==> config.mk <==
export PLATFORM = ihp-sg13g2
export DESIGN_NAME = wb_arbiter
export DESIGN_NICKNAME = d
export VERILOG_FILES = /design/src/rtl/wb_arbiter.sv
export SDC_FILE = /design/constraint.sdc
export NUM_CORES = 1
export LEC_CHECK = 0
export ABC_AREA = 0
export CORE_MARGIN = 22
export CORE_UTILIZATION = 40
export DETAILED_ROUTE_END_ITERATION = 6
export DONT_BUFFER_PORTS = 1
export PLACE_DENSITY_LB_ADDON = 0.2
export SKIP_LAST_GASP = 1
export SLEW_MARGIN = 10
export SYNTH_ARGS = -nofsm -noshare
export SYNTH_HDL_FRONTEND = slang
export SYNTH_SLANG_ARGS = --single-unit
==> constraint.sdc <==
create_clock -name clk_i -period 0.8 [get_ports clk_i]
set_clock_uncertainty 0.1 [all_clocks]
set_input_delay 0.04 -clock clk_i [delete_from_list [all_inputs] [get_ports clk_i]]
set_output_delay 0.04 -clock clk_i [all_outputs]
set_load 0.05 [all_outputs]
==> src/rtl/wb_arbiter.sv <==
//==============================================================================
// Module      : wb_arbiter
// Description : Two-master / one-slave Wishbone classic arbiter, round-robin
//               on contention, grant held for the whole cyc. Optional stalled
//               transfer timeout enabled by defining WB_ARB_TIMEOUT_EN.
// Revision    : 1.0 - initial release
//==============================================================================
`default_nettype none

module wb_arbiter #(
    parameter int TIMEOUT_CYCLES = 255
) (
    input  logic        clk_i,
    input  logic        rst_i,
    input  logic        m0_cyc_i,
    input  logic        m0_stb_i,
    input  logic        m0_we_i,
    input  logic [31:0] m0_adr_i,
    input  logic [3:0]  m0_sel_i,
    input  logic [31:0] m0_dat_i,
    output logic [31:0] m0_dat_o,
    output logic        m0_ack_o,
    output logic        m0_err_o,
    output logic        m0_rty_o,
    input  logic        m1_cyc_i,
    input  logic        m1_stb_i,
    input  logic        m1_we_i,
    input  logic [31:0] m1_adr_i,
    input  logic [3:0]  m1_sel_i,
    input  logic [31:0] m1_dat_i,
    output logic [31:0] m1_dat_o,
    output logic        m1_ack_o,
    output logic        m1_err_o,
    output logic        m1_rty_o,
    output logic        s_cyc_o,
    output logic        s_stb_o,
    output logic        s_we_o,
    output logic [31:0] s_adr_o,
    output logic [3:0]  s_sel_o,
    output logic [31:0] s_dat_o,
    input  logic [31:0] s_dat_i,
    input  logic        s_ack_i,
    input  logic        s_err_i,
    input  logic        s_rty_i,
    output logic [1:0]  grant_o
);

    typedef enum logic [1:0] {
        IDLE   = 2'd0,
        GRANT0 = 2'd1,
        GRANT1 = 2'd2
    } state_t;

    state_t     r_state;
    logic       r_last_owner;
    logic [1:0] r_grant;
    logic       w_timeout;

    // r_grant is the one-hot image of r_state; the datapath mux keys off it.
    always_ff @(posedge clk_i) begin
        if (rst_i) begin
            r_state      <= IDLE;
            r_last_owner <= 1'b1;
            r_grant      <= 2'b00;
        end else begin
            case (r_state)
                IDLE: begin
                    if (m0_cyc_i && (!m1_cyc_i || r_last_owner)) begin
                        r_state      <= GRANT0;
                        r_last_owner <= 1'b0;
                        r_grant      <= 2'b01;
                    end else if (m1_cyc_i) begin
                        r_state      <= GRANT1;
                        r_last_owner <= 1'b1;
                        r_grant      <= 2'b10;
                    end
                end
                GRANT0: begin
                    if (!m0_cyc_i) begin
                        if (m1_cyc_i) begin
                            r_state      <= GRANT1;
                            r_last_owner <= 1'b1;
                            r_grant      <= 2'b10;
                        end else begin
                            r_state <= IDLE;
                            r_grant <= 2'b00;
                        end
                    end
                end
                GRANT1: begin
                    if (!m1_cyc_i) begin
                        if (m0_cyc_i) begin
                            r_state      <= GRANT0;
                            r_last_owner <= 1'b0;
                            r_grant      <= 2'b01;
                        end else begin
                            r_state <= IDLE;
                            r_grant <= 2'b00;
                        end
                    end
                end
                default: begin
                    r_state <= IDLE;
                    r_grant <= 2'b00;
                end
            endcase
        end
    end

`ifdef WB_ARB_TIMEOUT_EN
    localparam logic [15:0] c_timeout_last = 16'(TIMEOUT_CYCLES - 1);

    logic [15:0] r_count;
    logic        w_owner_cyc;
    logic        w_owner_stb;
    logic        w_resp;

    assign w_owner_cyc = (r_grant[0] & m0_cyc_i) | (r_grant[1] & m1_cyc_i);
    assign w_owner_stb = (r_grant[0] & m0_stb_i) | (r_grant[1] & m1_stb_i);
    assign w_resp      = s_ack_i | s_err_i | s_rty_i;
    // Fires on the stalled clock that brings the count to TIMEOUT_CYCLES.
    assign w_timeout   = w_owner_stb && !w_resp && (r_count == c_timeout_last);

    // Owner dropping cyc is the only way the grant changes, so it clears too.
    always_ff @(posedge clk_i) begin
        if (rst_i || !w_owner_cyc || w_resp || w_timeout) begin
            r_count <= 16'd0;
        end else if (w_owner_stb) begin
            r_count <= r_count + 16'd1;
        end
    end
`else
    assign w_timeout = 1'b0;
`endif

    always_comb begin
        s_cyc_o  = 1'b0;
        s_stb_o  = 1'b0;
        s_we_o   = 1'b0;
        s_adr_o  = 32'd0;
        s_sel_o  = 4'd0;
        s_dat_o  = 32'd0;
        m0_dat_o = 32'd0;
        m0_ack_o = 1'b0;
        m0_err_o = 1'b0;
        m0_rty_o = 1'b0;
        m1_dat_o = 32'd0;
        m1_ack_o = 1'b0;
        m1_err_o = 1'b0;
        m1_rty_o = 1'b0;
        if (r_grant[0]) begin
            s_cyc_o  = m0_cyc_i & ~w_timeout;
            s_stb_o  = m0_stb_i & ~w_timeout;
            s_we_o   = m0_we_i;
            s_adr_o  = m0_adr_i;
            s_sel_o  = m0_sel_i;
            s_dat_o  = m0_dat_i;
            m0_dat_o = s_dat_i;
            m0_ack_o = s_ack_i;
            m0_err_o = s_err_i | w_timeout;
            m0_rty_o = s_rty_i;
        end else if (r_grant[1]) begin
            s_cyc_o  = m1_cyc_i & ~w_timeout;
            s_stb_o  = m1_stb_i & ~w_timeout;
            s_we_o   = m1_we_i;
            s_adr_o  = m1_adr_i;
            s_sel_o  = m1_sel_i;
            s_dat_o  = m1_dat_i;
            m1_dat_o = s_dat_i;
            m1_ack_o = s_ack_i;
            m1_err_o = s_err_i | w_timeout;
            m1_rty_o = s_rty_i;
        end
    end

    assign grant_o = r_grant;

endmodule

`default_nettype wire

==> ihp-sg13g2_excerpts/config.mk <==
# Excerpt of ihp-sg13g2/config.mk
# A value set with ?= is a default, which the design's own settings replace.
export DONT_USE_CELLS += \
sg13g2_lgcp_1 \
sg13g2_sighold \
sg13g2_slgcp_1 \
sg13g2_dfrbp_2
export IO_PLACER_V ?= Metal2
export IO_PLACER_H ?= Metal3
export CORE_MARGIN ?= 17.5
export PLACE_DENSITY ?= 0.65
export MIN_ROUTING_LAYER    ?= Metal2
export MAX_ROUTING_LAYER    ?= Metal5
==> ihp-sg13g2_excerpts/tech.lef <==
# Excerpt of ihp-sg13g2/lef/sg13g2_tech.lef
LAYER Metal1
  TYPE ROUTING ;
  DIRECTION HORIZONTAL ;
  PITCH 0.42 ;
  WIDTH 0.16 ;
END Metal1
LAYER Metal2
  TYPE ROUTING ;
  DIRECTION VERTICAL ;
  PITCH 0.48 ;
  WIDTH 0.20 ;
END Metal2
LAYER Metal3
  TYPE ROUTING ;
  DIRECTION HORIZONTAL ;
  PITCH 0.42 ;
  WIDTH 0.20 ;
END Metal3
LAYER Metal4
  TYPE ROUTING ;
  DIRECTION VERTICAL ;
  PITCH 0.48 ;
  WIDTH 0.20 ;
END Metal4
LAYER Metal5
  TYPE ROUTING ;
  DIRECTION HORIZONTAL ;
  PITCH 0.42 ;
  WIDTH 0.20 ;
END Metal5
# Excerpt of ihp-sg13g2/lef/sg13g2_stdcell.lef
SITE CoreSite
  CLASS CORE ;
  SIZE 0.48 BY 3.78 ;
END CoreSite
==> ihp-sg13g2_excerpts/setRC.tcl <==
# Excerpt of ihp-sg13g2/setRC.tcl
# Resistance in kohm and capacitance in pF, per um of wire. Final timing uses extracted values instead.
set_layer_rc -layer Metal2 -resistance 2.53519E-03 -capacitance 1.69121E-04
set_layer_rc -layer Metal3 -resistance 1.54329E-03 -capacitance 1.82832E-04
set_layer_rc -layer Metal4 -resistance 6.31424E-04 -capacitance 1.66454E-04
set_layer_rc -layer Metal5 -resistance 6.84051E-04 -capacitance 8.57431E-05
set_wire_rc -signal -resistance 2.07259E-03 -capacitance 1.73072E-04
set_wire_rc -clock -resistance 2.48603E-03 -capacitance 1.44812E-04
==> ihp-sg13g2_excerpts/cells.lib <==
/* Parts of the Liberty data used for synthesis and timing (excerpt, values as in the source). It
   holds, for a selection of cell families, the type with the most total area after synthesis of run
   1. It also covers part of the worst setup path after synthesis of run 1. Delay tables are given
   for some arcs of that path, cut to the rows and columns near its slews and loads. Where several
   tables fit an arc's edges, the slowest sets its delay; tables that set no delay on this path are
   left out. Further tables are examples, with their first few index points only. Other cells,
   attributes and tables are omitted. */
/* ihp-sg13g2/lib/sg13g2_stdcell_typ_1p20V_25C.lib */
library (sg13g2_stdcell_typ_1p20V_25C) {
  delay_model : table_lookup;
  capacitive_load_unit (1,pf);
  leakage_power_unit : "1pW";
  time_unit : "1ns";
  voltage_unit : "1V";
  nom_temperature : 25;
  nom_voltage : 1.2;
  operating_conditions (sg13g2_stdcell_typ_1p20V_25C) {
    process : 1;
    temperature : 25;
    voltage : 1.2;
  }
  power_lut_template (POWER_7x7ds1) {
    variable_1 : input_transition_time;
    variable_2 : total_output_net_capacitance;
  }
  lu_table_template (TIMING_DELAY_7x7ds1) {
    variable_1 : input_net_transition;
    variable_2 : total_output_net_capacitance;
  }
  cell (sg13g2_a22oi_1) {
    area : 10.8486;
    cell_leakage_power : 138.865;
    pin (Y) {
      direction : "output";
      function : "!((A1*A2)+(B1*B2))";
      max_capacitance : 0.3;
      timing () {
        related_pin : "B1";
        timing_sense : negative_unate;
        timing_type : combinational;
        when : "(A1 * !A2)";
        cell_fall (TIMING_DELAY_7x7ds1) {
          index_1 ("0.0186, 0.0966, 0.174");
          index_2 ("0.001, 0.0234, 0.039");
          values ( \
            "0.0392895, 0.132523, 0.196442", \
            "0.0650739, 0.169775, 0.234439", \
            "0.0807496, 0.201356, 0.269038" \
          );
        }
      }
      internal_power () {
        related_pin : "B2";
        rise_power (POWER_7x7ds1) {
          index_1 ("0.0186, 0.0966, 0.174");
          index_2 ("0.001, 0.0234, 0.039");
          values ( \
            "0.00281697, 0.00308297, 0.00307013", \
            "0.0025287, 0.00283682, 0.00290259", \
            "0.00258575, 0.00281569, 0.0028064" \
          );
        }
      }
    }
    pin (A1) {
      direction : "input";
      capacitance : 0.00310361;
    }
    pin (A2) {
      direction : "input";
      capacitance : 0.00309569;
    }
    pin (B1) {
      direction : "input";
      capacitance : 0.00303787;
    }
    pin (B2) {
      direction : "input";
      capacitance : 0.00301539;
    }
  }
  cell (sg13g2_and2_1) {
    area : 9.072;
    cell_leakage_power : 137.61;
    pin (X) {
      direction : "output";
      function : "(A*B)";
      max_capacitance : 0.3;
    }
    pin (A) {
      direction : "input";
      capacitance : 0.00254256;
    }
    pin (B) {
      direction : "input";
      capacitance : 0.00253612;
    }
  }
  cell (sg13g2_buf_16) {
    area : 45.36;
    pin (X) {
      direction : "output";
      function : "A";
      max_capacitance : 4.8;
      timing () {
        related_pin : "A";
        timing_sense : positive_unate;
        timing_type : combinational;
        cell_rise (TIMING_DELAY_7x7ds1) {
          index_1 ("0.0186, 0.0966, 0.174");
          index_2 ("0.001, 0.3744");
          values ( \
            "0.0559696, 0.129942", \
            "0.09361, 0.168776", \
            "0.118026, 0.195208" \
          );
        }
      }
    }
    pin (A) {
      direction : "input";
      capacitance : 0.0170499;
    }
  }
  cell (sg13g2_buf_8) {
    area : 23.5872;
    cell_leakage_power : 692.69;
    pin (X) {
      direction : "output";
      function : "A";
      max_capacitance : 2.4;
    }
    pin (A) {
      direction : "input";
      capacitance : 0.00856578;
    }
  }
  cell (sg13g2_dfrbpq_1) {
    area : 48.9888;
    cell_leakage_power : 510.516;
    pin (Q) {
      direction : "output";
      function : "IQ";
      max_capacitance : 0.3;
    }
    pin (CLK) {
      direction : "input";
      capacitance : 0.00276968;
    }
    pin (D) {
      direction : "input";
      capacitance : 0.00141962;
    }
    pin (RESET_B) {
      direction : "input";
      capacitance : 0.00508666;
    }
    ff (IQ,IQN) {
      clear : "RESET_B'";
      clocked_on : "CLK";
      next_state : "D";
    }
  }
  cell (sg13g2_inv_1) {
    area : 5.4432;
    cell_leakage_power : 63.0032;
    pin (Y) {
      direction : "output";
      function : "!(A)";
      max_capacitance : 0.3;
      timing () {
        related_pin : "A";
        timing_sense : negative_unate;
        timing_type : combinational;
        cell_rise (TIMING_DELAY_7x7ds1) {
          index_1 ("0.0186, 0.0966, 0.174");
          index_2 ("0.039, 0.0648, 0.108");
          values ( \
            "0.128137, 0.199515, 0.318905", \
            "0.172342, 0.243951, 0.363448", \
            "0.211237, 0.285953, 0.405855" \
          );
        }
      }
    }
    pin (A) {
      direction : "input";
      capacitance : 0.00286745;
    }
  }
  cell (sg13g2_nor2b_2) {
    area : 12.7008;
    pin (Y) {
      direction : "output";
      function : "!(A+!B_N)";
      max_capacitance : 0.6;
      timing () {
        related_pin : "B_N";
        timing_sense : positive_unate;
        timing_type : combinational;
        cell_rise (TIMING_DELAY_7x7ds1) {
          index_1 ("0.0966, 0.174, 0.3294");
          index_2 ("0.001, 0.0468, 0.078");
          values ( \
            "0.116584, 0.252127, 0.34221", \
            "0.14183, 0.278166, 0.368214", \
            "0.178896, 0.316831, 0.406917" \
          );
        }
      }
    }
    pin (A) {
      direction : "input";
      capacitance : 0.00567165;
    }
    pin (B_N) {
      direction : "input";
      capacitance : 0.00268047;
    }
  }
}
# The excerpt's cells in the synthesized netlist of run 1
# synth_cells_by_type
cell,count,area_um2
a22oi_1,73,791.9
and2_1,70,635.0
inv_1,76,413.7
buf_8,12,283.0
dfrbpq_1,3,147.0
buf_16,2,90.7
nor2b_2,1,12.7
types not in the excerpt (10),20,170.6
all cells,257,2544.7

# Cell delays on the worst setup path before layout of run 1
# No wires, ideal clock.
# synth_path_start
kind,reg-to-output
launch_clock_arrival_ns,0.0000
# synth_path_arcs
cell,pins,edges,input_slew_ns,fanout,load_cap_pF,cell_delay_ns
dfrbpq_1,CLK -> Q,rise -> rise,0.0000,4,0.0579,0.3085
nor2b_2,B_N -> Y,rise -> rise,0.2414,1,0.0087,0.1810
buf_8,A -> X,rise -> rise,0.0817,7,0.0696,0.1136
buf_16,A -> X,rise -> rise,0.0497,10,0.0625,0.0832
buf_16,A -> X,rise -> rise,0.0307,10,0.0288,0.0673
a22oi_1,B1 -> Y,rise -> fall,0.0217,1,0.0028,0.0479
inv_1,A -> Y,fall -> rise,0.0448,1,0.0500,0.1735
# synth_capture
t_arrival_ns,0.9751
required_time_ns,0.6600
setup_slack_ns,-0.3151

==> flow_summary_export.csv, run 1 <==
group,metric,value,unit
drt,drtIter0Drc,130,
yosys,seq_area_frac_synth,5.775,%
floorplanning,ios,322,
yosys,synthXorXnorAreaFrac,0,%
timing,relSlewSlack,94.13,%
yosys,synth_mux_area_share,0,%
cells_and_area,final_nets,474,
drt,vias,1816,
timing,drv_slew,0,
floorplanning,fp.dieW,123.8,um
power_and_ir_drop,power.leakage,196.7,nW
clock_network,root_buffer,"buf_4",
placement,port-buffer-count,0,
timing,finalSetupViolCount,145,
clock_network,clock_latency,0.16,ns
cells_and_area,layout-drive-gt1-share,66.67,%
timing,rsz0062_at_grt,"yes",
timing,hold_viol,0,
timing,worstMarginPinSlew,0.1472,ns
floorplanning,die_h,123.8,um
placement,pre_cts_ws,-0.1277,ns
power_and_ir_drop,p_per_area,525.4,nW/um^2
yosys,ys_seq_elements,3,
clock_network,numCtsBuffers,3,
cells_and_area,mostFrequentLayoutCells,"a22oi_1 (73), and2_2 (70), inv_2 (62)",
drt,firstDrtPassIters,4,
global_route,grt_pass1_vias,1742,
placement,dpl_cell_area,3025,um^2
setup_path,cp_data_arrival_time,0.93,ns
power_and_ir_drop,ir_drop,3.581,mV
timing,period_minus_slack,1.069,ns
status,status,"finished with violations",
setup_path,cp.required,0.66,ns
clock_network,cts_htree_levels,1,
clock_network,cts_buffer_depth,2,
drt,post_drt_wl_per_cell,45.35,um
timing,drv_fanout,0,
drt,vias_per_cell,6.177,
timing,fin_crit_sh,133.6,%
cells_and_area,layout_commonest_cell,"a22oi_1",
floorplanning,coreArea,6024,um^2
setup_path,crit_fanout,8,
yosys,synthSimpleGateAreaFrac,27.17,%
placement,hpwl,12270,um
cells_and_area,syn_to_final_growth,38.18,%
yosys,ys.warnings.count,1,
clock_network,cts.clk_slew.worst_paths,0.03,ns
clock_network,cts_tree,"built",
global_route,grt_pass1_wl,17340,um
yosys,synth.avg_cell_area,9.912,um^2
drt,antenna_left,0,
global_route,gr-total-overflow,0,
drt,wirelength,13330,um
cells_and_area,multi_input_area,1655,um^2
min_path,worstHoldPathType,"input port to output port",
floorplanning,die-area,15330,um^2
flow_run,maxCapViolCount,0,
floorplanning,start_util,42.29,%
setup_path,path_class,"register to output port",
yosys,synth_comb_area_leader,"buffers and inverters",
yosys,synth.distinct_cells,17,
setup_path,reg2reg_slack,-0.05,ns
yosys,synth_compound_area_share,32.55,%
placement,place.gp.congestion,0.7175,
status,failed_checks,"negative setup slack",
yosys,ys_chip_area,2545,um^2
clock_network,cts_sinks,3,
floorplanning,nWellTaps,0,
drt,drc,0,
cells_and_area,fill_cells,352,
global_route,antenna_found_initial,0,
timing,fmax,935.7,MHz
global_route,grt.total_usage,10.86,%
cells_and_area,final_area,3520,um^2
floorplanning,row_count,20,
setup_path,end_kind,"output port",
setup_path,start_kind,"register",
global_route,grt_max_degree,9,
timing,fin_ws,-0.2687,ns
cells_and_area,diodes,0,
yosys,synth_cells,257,
cells_and_area,register_area,150.6,um^2
yosys,syn_area,2547,um^2
[power breakdown]
group,switching (mW),internal [mW]
registers,0.00537,0.215
logic,1.01,0.418
clock network,0.0574,0.140
total,1.08,0.773
[per-stage QoR]
stage	std cells	power [mW]	util [%]	hold slack, ns	TNS, ns
6_report	294	1.849	58.43	0.1168	-30.12
5_1_grt	294	1.920	58.43	0.1199	-37.08
4_1_cts	292	1.817	56.20	0.1195	-33.90
3_5_place_dp	284	1.524	50.21	0.004044	-9.575
3_3_place_gp	284	1.522	50.21	0.004231	-8.070
2_1_floorplan	259	1.403	-	-0.001872	-14.36
[cell type report]
class	instances	share of cell area (%)
repair buffers	55	30.36
tie cells	3	0.6186
clock buffers	3	1.237
clock inverters	1	0.1546
flip-flops and latches	3	4.278
inverters	76	16.34
multi-input cells	153	47.01
[synthesized netlist by cell type, drive strengths merged]
cell type  instances  area, um^2
nor3               1       9.072
buf               24       457.2
a22oi             73       791.9
nor2b              1       12.70
tiehi              1       7.258
nand3              1       9.072
a21oi              3       27.22
nand2b             2       18.14
nand2              1       7.258
inv               76       413.7
and2              70       635.0
dfrbpq             3       147.0
o21ai              1       9.072
[sequential cells by signal, indices dropped and copies added, names as in the netlist]
| register | flops |
|---|---|
| grant_o | 2 |
| r_last_owner | 1 |
[logic make-up (layout without fill, tap and decap cells)]
logic type / count (synthesis) / in the layout
other: 1 / 3
AOI/OAI and AO/OA: 77 / 77
buffers and inverters: 100 / 135
DFF: 3 / 3
and+or+nand+nor: 76 / 76
[worst max-delay path, cell delays in order (launching register included)]
cell and delay, ns:
dfrbpq_2 0.18, nor2b_2 0.11, buf_2 0.11, buf_8 0.10, buf_16 0.08, a22oi_1 0.07, inv_2 0.13
[final timing paths]
check | startpoint | end | depth (start not counted)
max reg2reg | grant_o[1] | r_last_owner | 4
min reg2reg | r_last_owner | r_last_owner | 2
min | s_dat_i[0] | m1_dat_o[0] | 1
max | grant_o[1] | s_adr_o[28] | 6
[what timing repair did]
action	in CTS	in global routing
setup buffers	1	2
gates resized for setup	28	15
hold endpoints to repair	3	0
endpoints found under the setup margin	145	145
hold buffers	3	0
pin swaps	35	18
[routing by layer]
metal | wire (um) | global-route usage (%)
Metal3 | 6431 | 18.20
Metal4 | 46 | 0
Metal2 | 6856 | 26.20
Metal5 | 0 | 0
Note: power is estimated with default switching activity, not from simulation.
==> inputs of run 2 (changes only) <==
--- a/config.mk
+++ b/config.mk
@@ -11,8 +11,8 @@
 export DETAILED_ROUTE_END_ITERATION = 6
 export DONT_BUFFER_PORTS = 1
 export PLACE_DENSITY_LB_ADDON = 0.2
+export SKIP_CTS_REPAIR_TIMING = 1
 export SKIP_LAST_GASP = 1
-export SLEW_MARGIN = 10
 export SYNTH_ARGS = -nofsm -noshare
 export SYNTH_HDL_FRONTEND = slang
 export SYNTH_SLANG_ARGS = --single-unit
==> run 2 against run 1 <==
Net effect:
- maximum frequency fell by 2.2%
- setup slack got worse by 0.025 ns
- non-clock buffer count is the same
- final cell count did not move
- critical path depth did not move
- the run ends with negative hold slack, negative setup slack unresolved
- routed wire length is essentially flat
==> flow_summary_export.csv, run 2 (same netlist as run 1, synthesis figures left out) <==
group,metric,value,unit
power_and_ir_drop,power.leakage,198.4,nW
global_route,grt_max_degree,9,
setup_path,start_kind,"register",
floorplanning,start_util,42.29,%
cells_and_area,layout_commonest_cell,"a22oi_1",
timing,relSlewSlack,94.13,%
drt,vias,1826,
setup_path,cp_data_arrival_time,0.95,ns
flow_run,maxCapViolCount,0,
clock_network,cts.clk_slew.worst_paths,0.03,ns
placement,port-buffer-count,0,
clock_network,cts_buffer_depth,2,
floorplanning,coreArea,6024,um^2
cells_and_area,largest_reg_flops,2,
timing,drv_slew,0,
timing,drv_fanout,0,
floorplanning,die-area,15330,um^2
power_and_ir_drop,p_per_area,528.3,nW/um^2
global_route,antenna_found_initial,0,
cells_and_area,diodes,0,
drt,vias_per_cell,6.211,
timing,fin_crit_sh,136.7,%
clock_network,cts_tree,"built",
floorplanning,nWellTaps,0,
global_route,grt.total_usage,10.73,%
power_and_ir_drop,finalPower,1.840,mW
status,status,"finished with violations",
cells_and_area,layout-drive-gt1-share,65.65,%
cells_and_area,fin_util,57.83,%
floorplanning,ios,322,
timing,hold_viol,1,
min_path,worstHoldPathType,"input port to register",
timing,finalSetupViolCount,145,
setup_path,crit_fanout,5,
setup_path,path_class,"register to output port",
timing,fmax,914.7,MHz
drt,post_drt_wl_per_cell,45.32,um
placement,place.gp.congestion,0.7175,
power_and_ir_drop,ir_drop,3.995,mV
global_route,gr-total-overflow,0,
clock_network,numCtsBuffers,3,
drt,drc,0,
floorplanning,fp.dieW,123.8,um
timing,period_minus_slack,1.093,ns
cells_and_area,syn_to_final_growth,36.75,%
clock_network,cts_sinks,3,
clock_network,cts_htree_levels,1,
cells_and_area,mostFrequentLayoutCells,"a22oi_1 (73), and2_2 (70), inv_2 (62)",
drt,firstDrtPassIters,4,
global_route,grt_pass1_vias,1726,
placement,hpwl,12270,um
drt,drtIter0Drc,144,
timing,rsz0062_at_grt,"yes",
placement,pre_cts_ws,-0.1277,ns
timing,fin_ws,-0.2933,ns
clock_network,clock_latency,0.16,ns
timing,whs,-0.03538,ns
timing,fin_tns_setup,-31.95,ns
floorplanning,die_h,123.8,um
cells_and_area,final_nets,474,
setup_path,cp.required,0.66,ns
clock_network,root_buffer,"buf_4",
status,failed_checks,"negative hold slack, negative setup slack",
global_route,grt_pass1_wl,17160,um
floorplanning,row_count,20,
timing,worstMarginPinSlew,0.1473,ns
drt,antenna_left,0,
setup_path,end_kind,"output port",
drt,wirelength,13320,um
-- run 2: cell count changes in the layout (fill, tap and decap cells not counted) --
cell    change
buf_16      -1
buf_2       -3
buf_1       +3
buf_4       +1
-- run 2: worst max-delay path, cell delays in order (launching register included) --
cell	delay, ns
dfrbpq_2	0.18
nor2b_2	0.16
buf_2	0.12
buf_8	0.08
buf_8	0.07
a22oi_1	0.07
inv_2	0.12
-- run 2: metrics by stage --
step	instance area [um^2]	instances
floorplan	2947	259
global placement	3025	284
detailed placement	3025	284
CTS	3074	288
global route	3484	294
finish	3484	294
-- run 2: cell type report --
class,count,area (um^2)
Clock inverter,1,5.443
Sequential cell,3,150.6
Inverter,76,575.2
Fill cell,351,2540
Timing Repair Buffer,55,1032
Tie cell,3,21.77
Multi-Input combinational cell,153,1655
Clock buffer,3,43.55
-- run 2: layer usage --
layer   vias to the layer above  global-route usage (%)  wire length [um]
Metal5                        -                       0                 0
Metal4                        0                       0                65
Metal3                       22                   18.06              6449
Metal2                      907                   25.77              6810
Metal1                      897                       -                 -
-- run 2: path summary, 6_finish.rpt --
check / from / end / slack [ns] / cells after the start
setup / recovery: grant_o[1] / s_dat_o[25] / -0.29 / 6
hold / removal: m0_cyc_i / grant_o[1] / -0.04 / 3
setup reg to reg: grant_o[1] / r_last_owner / -0.06 / 4
hold reg to reg: r_last_owner / r_last_owner / 0.27 / 2
-- run 2: power by group --
group	switching, mW	internal [mW]	total [mW]
clock	0.0592	0.140	0.199
combinational	1.01	0.408	1.42
sequential	0.00561	0.215	0.221
total	1.08	0.763	1.84
==> inputs of run 3 (changes only) <==
--- a/config.mk
+++ b/config.mk
@@ -6,6 +6,7 @@
 export NUM_CORES = 1
 export LEC_CHECK = 0
 export ABC_AREA = 0
+export CAP_MARGIN = 0
 export CORE_MARGIN = 22
 export CORE_UTILIZATION = 40
 export DETAILED_ROUTE_END_ITERATION = 6
==> constraint.sdc (replaced) <==
create_clock -name clk_i -period 1.1 [get_ports clk_i]
set_clock_uncertainty 0.1 [all_clocks]
set_input_delay 0.055 -clock clk_i [delete_from_list [all_inputs] [get_ports clk_i]]
set_output_delay 0.055 -clock clk_i [all_outputs]
set_load 0.05 [all_outputs]
==> run 3 against run 2 <==
Net effect:
- synthesized area did not move
- the flow now stops in global routing
- synthesized cell count unchanged
==> flow_summary_export.csv, run 3 <==
group,metric,value,unit
clock_network,root_buffer,"buf_4",
status,firstError,"[ERROR DPL-0038] Utilization greater than 100%, impossible to legalize",
floorplanning,row_count,20,
yosys,ys_seq_elements,3,
yosys,syn_area,2547,um^2
global_route,grt_max_degree,9,
status,status,"did not finish",
clock_network,cts_htree_levels,1,
yosys,ys_top_cells_by_count,"inv_1 (76), a22oi_1 (73), and2_1 (70), buf_8 (12), buf_1 (7)",
clock_network,cts_buffer_depth,2,
placement,dpl_cell_area,5694,um^2
yosys,synthMostInstantiatedCell,"inv_1",
floorplanning,fp.dieW,123.8,um
placement,place.gp.congestion,0.7264,
yosys,synth_cells,257,
floorplanning,ios,322,
timing,worst_endpoint_kind,"output port",
floorplanning,start_util,42.29,%
yosys,synth_ff_type,"dfrbpq_1",
yosys,seq_area_frac_synth,5.775,%
yosys,synth_area_leaders,"a22oi_1 (31%), and2_1 (25%), inv_1 (16%)",
placement,hpwl,18190,um
yosys,yosys.area.top_type_share,31.12,%
yosys,ys_chip_area,2545,um^2
status,stop_stage,"global routing",
clock_network,numCtsBuffers,3,
placement,pre_cts_ws,-0.02899,ns
placement,dpl.cell_count,414,
yosys,synth_top_cell_by_area,"a22oi_1",
yosys,ys.warnings.count,1,
yosys,synth.distinct_cells,17,
yosys,synth.avg_cell_area,9.912,um^2
clock_network,cts_sinks,3,
floorplanning,die_h,123.8,um
placement,port-buffer-count,0,
timing,worst_endpoint,"s_adr_o[18]",
## run 3: cell counts after synthesis
No cell type changed its count.
## run 3: stage by stage
stage | hold WS, ns | setup TNS, ns
4_1_cts | -0.1447 | -12.86
3_5_place_dp | 0.01878 | -0.1098
3_3_place_gp | 0.02076 | 0
2_1_floorplan | 0.01313 | 0
## run 3: kinds of logic after synthesis
logic type             Yosys count  synth area share [%]
AO/OA/AOI/OAI                   77                 32.55
buffers and inverters          100                 34.23
other                            1                0.2852
flip-flops                       3                 5.775
AND/OR/NAND/NOR                 76                 27.17
==> inputs of run 4 (changes only) <==
--- a/config.mk
+++ b/config.mk
@@ -8,10 +8,10 @@
 export ABC_AREA = 0
 export CAP_MARGIN = 0
 export CORE_MARGIN = 22
-export CORE_UTILIZATION = 40
+export CORE_UTILIZATION = 25
 export DETAILED_ROUTE_END_ITERATION = 6
 export DONT_BUFFER_PORTS = 1
-export PLACE_DENSITY_LB_ADDON = 0.2
+export PLACE_DENSITY_LB_ADDON = 0.15
 export SKIP_CTS_REPAIR_TIMING = 1
 export SKIP_LAST_GASP = 1
 export SYNTH_ARGS = -nofsm -noshare
==> run 4 against run 3 <==
Net effect:
- the flow now finishes, with violations (negative hold slack, negative setup slack)
==> flow_summary_export.csv, run 4 (same netlist as run 1, synthesis figures left out) <==
group,metric,value,unit
drt,post_drt_wl_per_cell,37.91,um
cells_and_area,fin_util,65.31,%
setup_path,rr_worst_depth,4,
global_route,grt.total_usage,9.576,%
cells_and_area,diodes,0,
power_and_ir_drop,ir_drop,3.436,mV
cells_and_area,mostFrequentLayoutCells,"buf_8 (152), inv_1 (75), a22oi_1 (73)",
drt,vias,2257,
setup_path,cp.required,0.94,ns
clock_network,numCtsBuffers,3,
global_route,grt_pass1_wl,21100,um
floorplanning,start_util,25.71,%
flow_run,maxCapViolCount,0,
setup_path,crit_cells,7,
clock_network,cts_buffer_depth,2,
cells_and_area,instances_no_fill,430,
clock_network,clock_latency,0.15,ns
global_route,antenna_found_initial,0,
status,failed_checks,"negative hold slack, negative setup slack",
floorplanning,coreArea,9907,um^2
clock_network,cts_htree_levels,1,
timing,drv_fanout,0,
placement,port-buffer-count,0,
timing,fin_ws,-0.06841,ns
global_route,grt_pass1_vias,2230,
timing,hold_viol,1,
setup_path,cp-endpoint,"s_adr_o[31]",
clock_network,cts_tree,"built",
setup_path,path_class,"register to output port",
cells_and_area,final_nets,610,
timing,finalSetupViolCount,92,
setup_path,worstSetupStartpoint,"grant_o[1]",
clock_network,cts.clk_slew.worst_paths,0.03,ns
drt,wirelength,16300,um
status,status,"finished with violations",
drt,drc,0,
drt,vias_per_cell,5.249,
floorplanning,fp.dieW,144.9,um
min_path,worstHoldPathType,"input port to register",
drt,firstDrtPassIters,4,
power_and_ir_drop,p_per_area,292.6,nW/um^2
floorplanning,ios,322,
timing,fin_crit_sh,106.2,%
setup_path,cp_common_cell,"buf_8",
power_and_ir_drop,power.leakage,334.0,nW
drt,drtIter0Drc,105,
setup_path,crit_fanout,8,
setup_path,rr_startpoint,"grant_o[1]",
timing,drv_slew,0,
cells_and_area,fill_cells,492,
setup_path,crit_buf_inv,5,
placement,dpl.cell_count,416,
floorplanning,nWellTaps,0,
floorplanning,row_count,26,
timing,rsz0062_at_grt,"yes",
cells_and_area,syn_to_final_growth,154.0,%
global_route,gr-total-overflow,0,
setup_path,cp_data_arrival_time,1.01,ns
floorplanning,die_h,144.9,um
clock_network,cts_sinks,3,
timing,period_minus_slack,1.168,ns
setup_path,worstReg2RegEnd,"r_last_owner",
setup_path,reg2reg_slack,0.12,ns
floorplanning,die-area,21010,um^2
setup_path,start_kind,"register",
drt,route.metal4.wl,280,um
timing,fmax,855.9,MHz
timing,worstMarginPinSlew,0.2725,ns
placement,place.gp.congestion,0.7210,
timing,whs,-0.01787,ns
cells_and_area,layout_commonest_cell,"buf_8",
drt,metal2_length,7990,um
drt,wl_metal3,8030,um
setup_path,cp_slowest_cell,"dfrbpq_2",
cells_and_area,layout-drive-gt1-share,43.49,%
cells_and_area,largest_reg_flops,2,
setup_path,crit_family,"buffers and inverters",
setup_path,worstPathCellList,"nor2b_2 > buf_8 > buf_8 > buf_16 > a22oi_1 > inv_2 > buf_8",
placement,hpwl,14920,um
setup_path,slowest_delay,0.18,ns
global_route,grt_max_degree,9,
drt,antenna_left,0,
timing,relSlewSlack,89.13,%
clock_network,root_buffer,"buf_4",
setup_path,end_kind,"output port",
==> run 4: metal layers <==
| layer | track usage, % | vias to the layer above | part of all wire (%) |
|---|---|---|---|
| Metal5 | 0 | - | 0 |
| Metal4 | 0.1971 | 0 | 1.7 |
| Metal3 | 16.71 | 37 | 49 |
| Metal2 | 21.98 | 1044 | 49 |
| Metal1 | - | 1176 | - |
==> run 4: metrics by stage <==
step	worst slack [ns]	total power, mW	TNS, ns	hold slack [ns]	area [um^2]
after global placement	-0.01147	1.616	-0.09140	0.02070	5799
after floorplan	0.02275	0.9382	0	0.01313	2564
after CTS	-0.2605	1.770	-15.77	-0.1471	5855
final	-0.06841	1.893	-2.087	-0.01787	6470
after detailed placement	-0.08712	1.628	-0.8585	0.01619	5806
after global routing	-0.1408	1.963	-8.518	0.001740	6470
==> run 4: power breakdown <==
part	total [mW]	internal, mW	switching (mW)
Combinational	1.60	0.770	0.826
Clock	0.138	0.102	0.0362
Sequential	0.159	0.156	0.00370
Total	1.89	1.03	0.866
==> run 4: worst min path at each step <==
| stage | to | cells past startpoint | slack [ns] | start |
|---|---|---|---|---|
| global placement | grant_o[1] | 1 | 0.02 | rst_i |
| floorplan | grant_o[1] | 1 | 0.01 | rst_i |
| finish | r_last_owner | 2 | -0.02 | m1_cyc_i |
| global route | r_last_owner | 2 | 0.002 | m1_cyc_i |
| detailed placement | grant_o[1] | 1 | 0.02 | rst_i |
| CTS | grant_o[1] | 1 | -0.15 | rst_i |
==> run 4: worst register-to-register path, stage delays in order (launching register included) <==
cell	delay [ns]
dfrbpq_2	0.18
buf_1	0.24
nand2b_1	0.15
nand3_1	0.09
a22oi_1	0.09
==> run 4: cell type report <==
type	count	area, um^2	share of cell area [%]
clock inverter	1	5.443	0.08413
clock buffer	3	43.55	0.6730
multi-input combinational	153	1522	23.53
timing repair buffer	191	4311	66.63
inverter	76	417.3	6.450
tie	3	21.77	0.3365
sequential	3	148.8	2.299
